**config.mk**
```make
export PLATFORM = asap7
export DESIGN_NAME = rptr_and_empty
export DESIGN_NICKNAME = d
export VERILOG_FILES = /design/src/rtl/fifo_pkg.sv /design/src/rtl/gray2bin_conv.sv /design/src/rtl/rptr_and_empty.sv
export SDC_FILE = /design/constraint.sdc
export NUM_CORES = 1
export LEC_CHECK = 0
export ABC_AREA = 1
export BUFFER_PORTS_ARGS = -buffer_cell BUFx3_ASAP7_75t_R
export CORE_MARGIN = 1
export CORE_UTILIZATION = 60
export CORNER = TC
export CTS_CLUSTER_DIAMETER = 40
export DETAILED_ROUTE_END_ITERATION = 10
export PLACE_DENSITY = 0.86
export SETUP_SLACK_MARGIN = 20.0
export SLEW_MARGIN = 20
export SYNTH_ARGS = -nofsm -noshare
export SYNTH_HDL_FRONTEND = slang
export SYNTH_SLANG_ARGS = --single-unit
```
**constraint.sdc**
```tcl
# times in ps, capacitances in fF
create_clock -name rclk -period 740 [get_ports rclk]
set_input_delay 0 -clock rclk [delete_from_list [all_inputs] [get_ports rclk]]
set_output_delay 0 -clock rclk [all_outputs]
set_load 0.5 [all_outputs]
```
**src/rtl/fifo_pkg.sv**
```systemverilog
// fifo_pkg: shared async-FIFO constants and width-agnostic Gray/binary helpers.
package fifo_pkg;
    localparam int default_addr_width = 3;
    localparam int max_w = 32;

    function automatic logic [max_w-1:0] bin2gray(input logic [max_w-1:0] b);
        return b ^ (b >> 1);
    endfunction

    function automatic logic [max_w-1:0] gray2bin(input logic [max_w-1:0] g);
        logic [max_w-1:0] b;
        b[max_w-1] = g[max_w-1];
        for (int i = max_w-2; i >= 0; i--) b[i] = b[i+1] ^ g[i];
        return b;
    endfunction
endpackage

```
**src/rtl/gray2bin_conv.sv**
```systemverilog
// gray2bin_conv: combinational Gray-to-binary converter of configurable width.
module gray2bin_conv
    import fifo_pkg::*;
#(
    parameter int width = default_addr_width + 1
) (
    input  logic [width-1:0] gray,
    output logic [width-1:0] bin
);
    always_comb bin = width'(gray2bin(max_w'(gray)));
endmodule

```
**src/rtl/rptr_and_empty.sv**
```systemverilog
// rptr_and_empty: read-domain pointer, RAM read address and registered empty/almost-empty/occupancy/underflow.
module rptr_and_empty
    import fifo_pkg::*;
#(
    parameter int addr_width = default_addr_width
) (
    input  logic                  rclk,
    input  logic                  rrst,
    input  logic                  rinc,
    input  logic [addr_width:0]   rq2_wptr,
    input  logic [addr_width:0]   ae_level,
    output logic [addr_width:0]   rptr,
    output logic [addr_width-1:0] raddr,
    output logic                  rempty,
    output logic                  ralmost_empty,
    output logic [addr_width:0]   rcount,
    output logic                  runderflow
);
    localparam int pw = addr_width + 1;

    logic [pw-1:0] rbin, rbin_next, rgray_next, wbin_s, count_next;
    logic          rd_ok;

    gray2bin_conv #(.width(pw)) u_wconv (.gray(rq2_wptr), .bin(wbin_s));

    always_comb begin
        rd_ok      = rinc & ~rempty;
        rbin_next  = rbin + pw'(rd_ok);
        rgray_next = pw'(bin2gray(max_w'(rbin_next)));
        count_next = wbin_s - rbin_next;
    end

    assign raddr = rbin[addr_width-1:0];

    // Full-width Gray compare: same address on a different lap is not empty.
    always_ff @(posedge rclk or posedge rrst)
        if (rrst) begin
            rbin          <= '0;
            rptr          <= '0;
            rempty        <= 1'b1;
            ralmost_empty <= 1'b1;
            rcount        <= '0;
            runderflow    <= 1'b0;
        end else begin
            rbin          <= rbin_next;
            rptr          <= rgray_next;
            rempty        <= rgray_next == rq2_wptr;
            rcount        <= count_next;
            ralmost_empty <= count_next <= ae_level;
            runderflow    <= runderflow | (rinc & rempty);
        end
endmodule

```
== Word-level counts from Yosys, hierarchy flattened ==
Index checks and enable logic that the tools add are counted.
Storage, ports and cells
  flip-flop bits (word level): 15
  input bits: 11
  word-level logic and storage cells: 18
Cells by class
  add/subtract/negate cells: 2
  order comparisons: 1
  equal/unequal tests: 1
  bitwise gates (word level): 8
Operators with widths (number)
  $add A4 B1 Y4: 1
  $eq A4 B4 Y1: 1
  $le A4 B4 Y1: 1
  $sub A4 B4 Y4: 1
  $xor A4 B3 Y4: 1
  $xor A1 B1 Y1: 3
  $and A1 B1 Y1: 2
  $not A1 Y1: 1
  $or A1 B1 Y1: 1

== Logic depth before layout (Yosys ltp) ==
Gate-level depths: netlist of run 1.
  depth after elaboration: 5
  depth in mapped cells: 12
  depth with buffers taken out: 11

== Cells and area by module ==
From an unflattened synthesis of run 1, not the netlist that was laid out.
Second synthesis, totals
  cell total of the unflattened synthesis: 119
  area total of the unflattened synthesis: 15.469 um^2
Modules (own cells, without submodules)
  rptr_and_empty: instances 1, cells an instance 105, area each 14.041 um^2
  gray2bin_conv: instances 1, cells an instance 14, area each 1.429 um^2

== Worst setup path after synthesis of run 1 ==
Ideal clock, no wire load.
  kind: register to register
  start point: register rempty
  end point: register ralmost_empty
  arrival: 309.3 ps
  required time: 716.7 ps
  path slack: 407.4 ps
  stages on the path, launching flop included: 11
  period minus slack after synthesis: 332.6 ps
  path through: DFFASRHQNx1 NAND2x2 NOR2x2 NOR2x2 INVx1 AOI21x1 FAx1 OA21x2 AOI21x1 AOI21x1 OAI21x1
Between the ends
  longest elaborated chain between the ends: 5
RTL lines
  start: declaration: RTL line rptr_and_empty.sv:14  | output logic rempty,
  start signal: assignment: RTL line rptr_and_empty.sv:47  | rempty <= rgray_next == rq2_wptr;
  $not A1 Y1: RTL line rptr_and_empty.sv:27  | rd_ok = rinc & ~rempty;
  $and A1 B1 Y1: RTL line rptr_and_empty.sv:27
  $add A4 B1 Y4: RTL line rptr_and_empty.sv:28  | rbin_next = rbin + pw'(rd_ok);
  net rbin_next[0]: RTL line rptr_and_empty.sv:21  | logic [pw-1:0] rbin, rbin_next, rgray_next, wbin_s, count_next;
  $sub A4 B4 Y4: RTL line rptr_and_empty.sv:30  | count_next = wbin_s - rbin_next;
  net count_next[1]: RTL line rptr_and_empty.sv:21
  $le A4 B4 Y1: RTL line rptr_and_empty.sv:49  | ralmost_empty <= count_next <= ae_level;
  end signal: assignment: RTL line rptr_and_empty.sv:49
  end: declaration: RTL line rptr_and_empty.sv:15  | output logic ralmost_empty,
The timed path passes the listed nets, and every way through them passes these cells.

== Worst setup path in the final report of run 1 ==
Same ends and word-level chain as after synthesis.

==> results of run 1 <==
## worst paths after layout
kind,to,slack [ps]
setup / recovery,ralmost_empty,368
hold / removal,rcount[1],3
setup reg to reg,ralmost_empty,368
hold reg to reg,runderflow,67
max in group asynchronous,rempty,667
min in group asynchronous,rptr[0],14
## where the power goes
group          total (mW)  switching [mW]  internal (mW)
Sequential         0.0513          0.0106         0.0407
Combinational       0.132          0.0698         0.0621
Clock              0.0156         0.00698        0.00866
## cell families after synthesis
family                   Yosys count  synth area share
AO/OA/AOI/OAI                     27             0.180
XOR/XNOR                          12             0.114
adder cells (fa/ha/maj)            1            0.0119
buffers and inverters             33             0.115
flip-flops                        14             0.310
other                              1           0.00256
AND/OR/NAND/NOR                   39             0.267
## metal layers
| layer | part of all wire | vias to the layer above | GRT usage |
|---|---|---|---|
| M1 | - | 451 | - |
| M2 | 0.33 | 568 | 0.142 |
| M3 | 0.51 | 63 | 0.146 |
| M4 | 0.094 | 16 | 0.0193 |
| M5 | 0.056 | 0 | 0.0337 |
| M6 | 0 | 0 | 0 |
| M7 | 0 | - | 0 |
## synthesized netlist by cell type (all sizes together)
| cell type | n |
|---|---|
| AND4 | 1 |
| NAND3 | 6 |
| OA21 | 1 |
| XNOR2 | 1 |
| AOI21 | 14 |
| AO21 | 2 |
| BUF | 4 |
| INV | 29 |
| OAI21 | 10 |
| NOR3 | 2 |
| NOR2 | 12 |
| TIEHI | 1 |
| DFFASRHQN | 14 |
| NAND2 | 13 |
| XOR2 | 11 |
| AND2 | 5 |
| FA | 1 |
## final cells by class
| cell class | instances | area [um2] | area share |
|---|---|---|---|
| multi-input cells | 79 | 9.80 | 0.460 |
| flip-flops and latches | 14 | 5.31 | 0.249 |
| repair buffers | 31 | 2.61 | 0.123 |
| inverters | 29 | 1.46 | 0.0685 |
| well taps | 38 | 1.11 | 0.0521 |
| tie cells | 14 | 0.612 | 0.0288 |
| clock buffers | 4 | 0.394 | 0.0185 |
## worst reg2reg max path, stage delays in order, from the launching register on
cell         delay, ps
DFFASRHQNx1         80
NAND2x2             30
NOR2x2              24
NOR2x2              22
INVx1               15
AOI21x1             22
FAx1                66
OA21x2              38
AOI21x1             13
AOI21x1             13
OAI21x1             13
BUFx2               19
## flip-flops by register name, indices dropped and copies added (netlist names)
signal and cells:
ralmost_empty 1, rbin 4, rempty 1, rcount 4
runderflow 1, rptr 3
## metrics by stage
step	hold slack, ps	instance area [um2]	std cells
global placement	20.1	20.4	198
finish	2.62	21.3	209
CTS	2.34	21.3	209
global route	3.83	21.3	209
floorplan	0.206	17.7	140
detailed placement	20.6	20.4	198
## what timing repair did
action	4_1_cts	5_1_grt
endpoints found under the setup margin	0	0
hold buffers	7	0
hold endpoints to repair	16	0
==> impl_results.md, run 1 <==
- DIE WIDTH: 7.34 um
- Most frequent cells in the layout: INVx1 (24), BUFx3 (24), AOI21x1 (14), DFFASRHQNx1 (14), TIEHIx1 (14)
- Cells after synthesis: 127
- Setup Crit Path Kind: register to register
- Skew-Pair Late Insertion Delay: 42 ps
- Delay-heaviest family, CP: compound AO/OA/AOI/OAI gates
- Layout fillers: 134
- Crit. Startpoint: rempty
- Power, Total: 0.199 mW
- Startpoint types: register
- CTS Buffer Depth: 2
- Max cap viols: 0
- CP Buf/Inv Count: 2
- Post-Syn Area: 17.1 um2
- Hold Crit Class: primary input to register
- Max FO, Critical Path: 4
- Min-Delay Path Depth: 4
- Routed wl M4: 25 um
- Cell mode on critical path: AOI21x1
- Vias in the first global route: 1117
- Status: finished clean
- Worst endpoint data arrival time: 398 ps
- Seq cells post-synth: 14
- Grt total ovfl: 0
- Post-synthesis sequential area ratio: 0.310
- CP peak stage delay: 80 ps
- Post-Place Setup Slack: 385 ps
- Worst path depth: 11
- Leakage Power: 13.8 nW
- Power per cell area: 9350 nW/um2
- Site row count: 19
- Achievable Freq: 2690 MHz
- Largest cells by area after synthesis: DFFASRHQNx1 (31%), AOI21x1 (9.5%), XOR2x2 (8.4%), OAI21x1 (6.8%), INVx1 (6.1%)
- Setup crit end kind: register
- CTS H-tree depth: 1
- Slew @ Worst Pin: 120 ps
- Setup ws final: 368 ps
- Routed length per placed instance: 1.27 um
- DR iter-0 viols: 15
- Tcrit/Tclk final: 0.503
- Worst path cell trace: NAND2x2 > NOR2x2 > NOR2x2 > INVx1 > AOI21x1 > FAx1 > OA21x2 > AOI21x1 > AOI21x1 > OAI21x1 > BUFx2
- Post-synth top area share: 0.310
- Gpl congestion: 0.475
- Synth unique cells: 25
- IO Count: 25
- Die area: 53.9 um2
- DR vias/cell: 5.25
- Share of layout cells above drive strength 1: 0.380
- Antenna diodes: 0
- Reg-to-reg startpoint: rempty
- Starting Density: 0.631
- Layout Utilization: 0.784
- M3 routed WL: 136 um
- Setup violators final: 0
- Clock buffer count from CTS: 3
- CTS Sinks: 14
- Die H: 7.34 um
- Worst min-delay path startpoint: rq2_wptr[0]
- Max_slew headroom: 0.626
- R2R cell count: 11
- Area Overhead vs Synth: 24.4%
- Final wirelength: 266 um
- Final HPWL DP: 234 um
- CP required: 766 ps
- Max rail drop VDD: 5.03 mV
- Max-slew violation count: 0
- RSZ-0062 raised after global routing: no
- Slowest cell on the critical path: DFFASRHQNx1
- Ys Warns: 1
- Worst clock skew: 2.91 ps
- GRT Total Usage: 0.0698
- Clk root buf: BUFx2
- DR pass1 iterations: 2
- CTS-repair resized insts: 0
- CTS tree: built
- Count of final hold-check violations: 0
- Port bufs: 24
- Reg clk slew, reported paths: 25 ps
- Antenna Nets Post-Route: 0
- DRT M2 WL: 88 um
- Min Clock Period, post-route: 372 ps
- Synthesized area per cell: 0.135 um2
- Setup Fix Bufs, Post-CTS: 0
- Core area: 27.1 um2
- Final net count: 184
- Largest net degree at the start of global routing: 15
- Final routed DRC violation total: 0
- Area leader, netlist: DFFASRHQNx1
- Setup TNS: 0 ps
- Global-route wire length before repair: 465 um
- Vias: 1098
Note: power is estimated with default switching activity, not from simulation.
==> run 2, diff against run 1 <==
--- a/config.mk
+++ b/config.mk
@@ -8,11 +8,11 @@
 export ABC_AREA = 1
 export BUFFER_PORTS_ARGS = -buffer_cell BUFx3_ASAP7_75t_R
 export CORE_MARGIN = 1
-export CORE_UTILIZATION = 60
+export CORE_UTILIZATION = 50
 export CORNER = TC
 export CTS_CLUSTER_DIAMETER = 40
 export DETAILED_ROUTE_END_ITERATION = 10
-export PLACE_DENSITY = 0.86
+export PLACE_DENSITY = 0.77
 export SETUP_SLACK_MARGIN = 20.0
 export SLEW_MARGIN = 20
 export SYNTH_ARGS = -nofsm -noshare
==> constraint.sdc (replaced) <==
# times in ps, capacitances in fF
create_clock -name rclk -period 320 [get_ports rclk]
set_input_delay 0 -clock rclk [delete_from_list [all_inputs] [get_ports rclk]]
set_output_delay 0 -clock rclk [all_outputs]
set_load 0.5 [all_outputs]
==> impl_results.md, run 2 (synthesis gave the netlist of run 1 again) <==
- Global-route wire length before repair: 484 um (was 465 um)
- DR pass1 iterations: 2 (unchanged)
- Routed length per placed instance: 1.26 um (was 1.27 um)
- Area post-placement: 21.1 um2 (was 20.4 um2)
- Setup crit end kind: register (unchanged)
- DR iter-0 viols: 5 (was 15)
- Commonest non-fill, non-tap cell in the layout: BUFx3
- DRT M2 WL: 95 um (was 88 um)
- CTS tree: built (unchanged)
- Startpoint types: register (unchanged)
- Final wirelength: 288 um (was 266 um)
- DIE WIDTH: 7.85 um (was 7.34 um)
- CTS Buffer Depth: 2 (unchanged)
- RSZ-0062 raised after global routing: yes (was no)
- Setup violators final: 0 (unchanged)
- Port bufs: 24 (unchanged)
- Layout Utilization: 0.701 (was 0.784)
- Most frequent cells in the layout: BUFx3 (39), INVx1 (23), AOI21x1 (14), DFFASRHQNx1 (14), TIEHIx1 (14) (was INVx1 (24), BUFx3 (24), AOI21x1 (14), DFFASRHQNx1 (14), TIEHIx1 (14))
- Reg clk slew, reported paths: 24 ps (was 25 ps)
- CP Buf/Inv Count: 2 (unchanged)
- Final net count: 201 (was 184)
- Design area: 23.0 um2 (was 21.3 um2)
- Leakage Power: 16.0 nW (was 13.8 nW)
- GRT Total Usage: 0.0623 (was 0.0698)
- Cell mode on critical path: AOI21x1 (unchanged)
- Max_slew headroom: 0.601 (was 0.626)
- Max FO, Critical Path: 3 (was 4)
- Achievable Freq: 3160 MHz (was 2690 MHz)
- DR vias/cell: 5.21 (was 5.25)
- Max cap viols: 0 (unchanged)
- Worst clock skew: 2.64 ps (was 2.91 ps)
- Delay-heaviest family, CP: flip-flops (was compound AO/OA/AOI/OAI gates)
- Setup Crit Path Kind: register to register (unchanged)
- Min Clock Period, post-route: 316 ps (was 372 ps)
- Site row count: 21 (was 19)
- Hold Crit Class: primary input to register (unchanged)
- Count of final hold-check violations: 0 (unchanged)
- Tcrit/Tclk final: 0.988 (was 0.503)
- Antenna diodes: 0 (unchanged)
- Largest regs: rbin x4, rcount x4, rptr x3 (unchanged)
- Routed wl M4: 24 um (was 25 um)
- IO Count: 25 (unchanged)
- Final routed DRC violation total: 0 (unchanged)
- Power per cell area: 21900 nW/um2 (was 9350 nW/um2)
- Setup ws final: 3.69 ps (was 368 ps)
- Final HPWL DP: 239 um (was 234 um)
- Worst endpoint data arrival time: 341 ps (was 398 ps)
- CTS Sinks: 14 (unchanged)
- Antenna Nets Post-Route: 0 (unchanged)
- Status: finished clean (unchanged)
- Slowest cell on the critical path: DFFASRHQNx1 (unchanged)
- Vias in the first global route: 1174 (was 1117)
- CP required: 345 ps (was 766 ps)
- Die area: 61.6 um2 (was 53.9 um2)
- M3 routed WL: 152 um (was 136 um)
- Skew-Pair Late Insertion Delay: 42 ps (about the same)
- Grt total ovfl: 0 (unchanged)
- Post-Place Setup Slack: -9.98 ps (was 385 ps)
- CP peak stage delay: 77 ps (was 80 ps)
- Vias: 1192 (was 1098)
- WHS: 4.78 ps (was 2.62 ps)
- Worst path cell trace: AND2x2 > NOR2x2 > NOR2x2 > INVx2 > AOI21x1 > FAx1 > BUFx3 > OA21x2 > AOI21x1 > AOI21x1 > OAI21x1 (was NAND2x2 > NOR2x2 > NOR2x2 > INVx1 > AOI21x1 > FAx1 > OA21x2 > AOI21x1 > AOI21x1 > OAI21x1 > BUFx2)
- Largest net degree at the start of global routing: 15 (unchanged)
- Max-slew violation count: 0 (unchanged)
- Area Overhead vs Synth: 34.2% (was 24.4%)
- Starting Density: 0.522 (was 0.631)
- Clock buffer count from CTS: 3 (unchanged)
- CTS H-tree depth: 1 (unchanged)
- Clk root buf: BUFx2 (unchanged)
- Core area: 32.8 um2 (was 27.1 um2)
- Share of layout cells above drive strength 1: 0.449 (was 0.380)
- Slew @ Worst Pin: 128 ps (was 120 ps)
- Die H: 7.85 um (was 7.34 um)
- Layout fillers: 188 (was 134)
- Gpl congestion: 0.482 (was 0.475)
- Max rail drop VDD: 12.5 mV (was 5.03 mV)
run 2: cell count changes in the layout (fill, tap and decap cells not counted), moves of 2 or more:
| cell | change |
|---|---|
| BUFx3 | +15 |
| BUFx6f | +2 |
| NOR2x1 | -2 |
| NOR2x2 | +2 |
run 2: cell type report:
| cell class | instances | area [um2] | share of cell area |
|---|---|---|---|
| Clock buffer | 3 | 0.219 | 0.00952 |
| Inverter | 29 | 1.47 | 0.0641 |
| Multi-Input combinational cell | 79 | 9.91 | 0.432 |
| Sequential cell | 14 | 5.31 | 0.231 |
| Tap cell | 42 | 1.22 | 0.0533 |
| Tie cell | 14 | 0.612 | 0.0267 |
| Timing Repair Buffer | 48 | 4.21 | 0.183 |
run 2: worst reg2reg max path: cells and delay by family (launching register included):
kind                       cells  stage delay [ps]
AOI/OAI and AO/OA              5               75
DFF                            1               77
and+or+nand+nor                3               66
buffers and inverters          2               35
adders and majority gates      1               46
run 2: path summary, 6_finish.rpt:
| check | cells past startpoint | start | slack (ps) | end |
|---|---|---|---|---|
| max | 11 | rempty | 4 | ralmost_empty |
| min | 3 | rq2_wptr[2] | 5 | rempty |
| max reg2reg | 11 | rempty | 4 | ralmost_empty |
| min reg2reg | 2 | runderflow | 67 | runderflow |
| max in group asynchronous | 4 | rrst | 242 | rempty |
| min in group asynchronous | 4 | rrst | 16 | rcount[3] |
run 2: power by group:
group	switching (mW)	leakage [nW]	internal, mW
registers	0.0192	2.52	0.0942
clock network	0.0155	0.205	0.00973
logic	0.180	13.3	0.185
run 2: repair_timing:
item	in CTS	in global routing
pin swaps	3	6
endpoints found under the setup margin	1	3
setup buffers	5	7
hold buffers	7	0
endpoints found under the hold margin	15	0
gates resized for setup	1	0
run 2: metal layers:
| metal | GRT usage | vias up | part of all wire |
|---|---|---|---|
| M7 | 0 | - | 0 |
| M2 | 0.126 | 633 | 0.33 |
| M1 | - | 483 | - |
| M5 | 0.0303 | 0 | 0.056 |
| M3 | 0.134 | 60 | 0.53 |
| M6 | 0 | 0 | 0 |
| M4 | 0.0153 | 16 | 0.083 |
run 2: per-stage QoR:
stage	total power [mW]	TNS [ps]	cells
CTS	0.486	0	222
detailed placement	0.442	-9.98	207
global placement	0.437	-0.903	207
global route	0.525	-6.70	229
finish	0.504	0	229
floorplan	0.365	-7.46	140
==> run 3, diff against run 2 <==
--- a/config.mk
+++ b/config.mk
@@ -8,11 +8,12 @@
 export ABC_AREA = 1
 export BUFFER_PORTS_ARGS = -buffer_cell BUFx3_ASAP7_75t_R
 export CORE_MARGIN = 1
-export CORE_UTILIZATION = 50
+export CORE_UTILIZATION = 52
 export CORNER = TC
+export CTS_BUF_LIST = BUFx8_ASAP7_75t_R
 export CTS_CLUSTER_DIAMETER = 40
 export DETAILED_ROUTE_END_ITERATION = 10
-export PLACE_DENSITY = 0.77
+export PLACE_DENSITY = 0.79
 export SETUP_SLACK_MARGIN = 20.0
 export SLEW_MARGIN = 20
 export SYNTH_ARGS = -nofsm -noshare
==> impl_results.md, run 3 (synthesis gave the netlist of run 1 again) <==
- Status: finished clean (unchanged)
- Largest regs: rbin x4, rcount x4, rptr x3 (unchanged)
- Count of final hold-check violations: 0 (unchanged)
- Vias in the first global route: 1169 (was 1174)
- Min Clock Period, post-route: 307 ps (was 316 ps)
- GRT Total Usage: 0.0644 (was 0.0623)
- Psw: 0.213 mW (was 0.215 mW)
- Tcrit/Tclk final: 0.960 (was 0.988)
- Sequential Area: 5.31 um2 (unchanged)
- Vias: 1141 (was 1192)
- Setup Crit Path Kind: register to register (unchanged)
- Final HPWL DP: 244 um (was 239 um)
- Die H: 7.74 um (was 7.85 um)
- Port bufs: 24 (unchanged)
- Max-slew violation count: 0 (unchanged)
- Core area: 30.6 um2 (was 32.8 um2)
- Skew-Pair Late Insertion Delay: 43 ps (was 42 ps)
- Clk root buf: BUFx8 (was BUFx2)
- Setup crit end kind: register (unchanged)
- Logic gate share of total power: 0.665 (was 0.725)
- Largest net degree at the start of global routing: 15 (unchanged)
- Share of layout cells above drive strength 1: 0.429 (was 0.449)
- Hold Crit Class: primary input to async pin (was primary input to register)
- Starting Density: 0.559 (was 0.522)
- Clock power frac: 0.116 (was 0.050)
- Final wirelength: 283 um (was 288 um)
- DR pass1 iterations: 3 (was 2)
- Layout fillers: 158 (was 188)
- Final Non-Filler Cells: 222 (was 229)
- Final routed DRC violation total: 0 (unchanged)
- Startpoint types: register (unchanged)
- Commonest non-fill, non-tap cell in the layout: BUFx3 (unchanged)
- DR vias/cell: 5.14 (was 5.21)
- RSZ-0062 raised after global routing: yes (unchanged)
- CTS Sinks: 14 (unchanged)
- Most frequent cells in the layout: BUFx3 (35), INVx1 (23), AOI21x1 (14), DFFASRHQNx1 (14), TIEHIx1 (14) (was BUFx3 (39), INVx1 (23), AOI21x1 (14), DFFASRHQNx1 (14), TIEHIx1 (14))
- Max FO, Critical Path: 4 (was 3)
- Worst clock skew: 1.10 ps (was 2.64 ps)
- Power, Total: 0.521 mW (was 0.504 mW)
- CTS tree: built (unchanged)
- Clock buffer count from CTS: 3 (unchanged)
- CP required: 346 ps (was 345 ps)
- Reg clk slew, reported paths: 13 ps (was 24 ps)
- Max_slew headroom: 0.600 (was 0.601)
- Grt total ovfl: 0 (unchanged)
- Dpl cells: 210 (was 207)
- Antenna diodes: 0 (unchanged)
- CTS H-tree depth: 1 (unchanged)
- Area Overhead vs Synth: 33.3% (was 34.2%)
- Leakage Power: 16.0 nW (about the same)
- Die area: 59.9 um2 (was 61.6 um2)
- Site row count: 20 (was 21)
- Setup violators final: 0 (unchanged)
- Max rail drop VDD: 13.1 mV (was 12.5 mV)
- DIE WIDTH: 7.74 um (was 7.85 um)
- Switching Fraction: 0.408 (was 0.426)
- Sequential share of power: 0.219 (was 0.225)
- Achievable Freq: 3250 MHz (was 3160 MHz)
- IO Count: 25 (unchanged)
- Gpl congestion: 0.464 (was 0.482)
- Internal power: 0.309 mW (was 0.289 mW)
- CTS Buffer Depth: 2 (unchanged)
- Routed length per placed instance: 1.27 um (was 1.26 um)
- Area of the multi-input gates: 9.91 um2 (unchanged)
- Slew @ Worst Pin: 128 ps (about the same)
- Global-route wire length before repair: 490 um (was 484 um)
- Worst endpoint data arrival time: 333 ps (was 341 ps)
- Final net count: 195 (was 201)
- Power per cell area: 22900 nW/um2 (was 21900 nW/um2)
- Antenna Nets Post-Route: 0 (unchanged)
- Max cap viols: 0 (unchanged)
- DR iter-0 viols: 10 (was 5)
[run 3: final cells by class]
| type | count | area share |
|---|---|---|
| clock buffer | 4 | 0.0307 |
| inverter | 29 | 0.0645 |
| multi-input combinational | 79 | 0.435 |
| sequential | 14 | 0.233 |
| tap | 40 | 0.0511 |
| tie | 14 | 0.0268 |
| timing repair buffer | 42 | 0.160 |
[run 3: worst paths after layout]
check / start / cells past startpoint / slack, ps / endpoint
worst min register to register: runderflow / 2 / 71 / runderflow
worst max register to register: rempty / 9 / 13 / ralmost_empty
max in group asynchronous: rrst / 3 / 259 / rempty
worst min-delay path: rrst / 3 / 1 / rcount[2]
min in group rclk: rq2_wptr[2] / 3 / 7 / rempty
worst max-delay path: rempty / 9 / 13 / ralmost_empty
[run 3: what timing repair did]
item | 4_1_cts | 5_1_grt
pin swaps | 2 | 3
hold endpoints to repair | 14 | 0
setup endpoints to repair | 1 | 2
setup buffers | 0 | 2
hold buffers | 6 | 0
gates resized for setup | 1 | 0
[run 3: power groups by stage]
stage                     registers, mW  logic [mW]  clock network (mW)
after floorplan                   0.115       0.251                   0
after global placement            0.115       0.335                   0
after detailed placement          0.115       0.340                   0
after CTS                         0.115       0.344              0.0611
after global routing              0.116       0.365              0.0631
final                             0.114       0.347              0.0605
[run 3: through the flow]
stage	setup slack, ps	TNS [ps]	util	cell area [um2]	hold slack (ps)
after floorplan	-7.46	-7.46	-	17.8	0.206
after global placement	10.9	0	0.700	21.4	20.3
after detailed placement	5.93	0	0.700	21.4	19.9
after CTS	9.74	0	0.740	22.6	1.66
after global routing	-1.25	-1.25	0.745	22.8	3.89
final	12.7	0	0.745	22.8	1.12
[run 3: per-layer routing]
metal	share of wire	wire, um	global-route usage
M3	0.52	146	0.134
M4	0.060	17	0.0119
M5	0.060	17	0.0365
M7	0	0	0
M6	0	0	0
M2	0.36	101	0.132
[run 3: critical path, stage by stage (launching register included)]
cell and delay [ps]:
DFFASRHQNx1 74, AND2x4 31, AOI21x1 17, NOR2x1 30
FAx1 49, BUFx3 25, OA21x2 24, AOI21x1 12
AOI21x1 12, OAI21x1 13
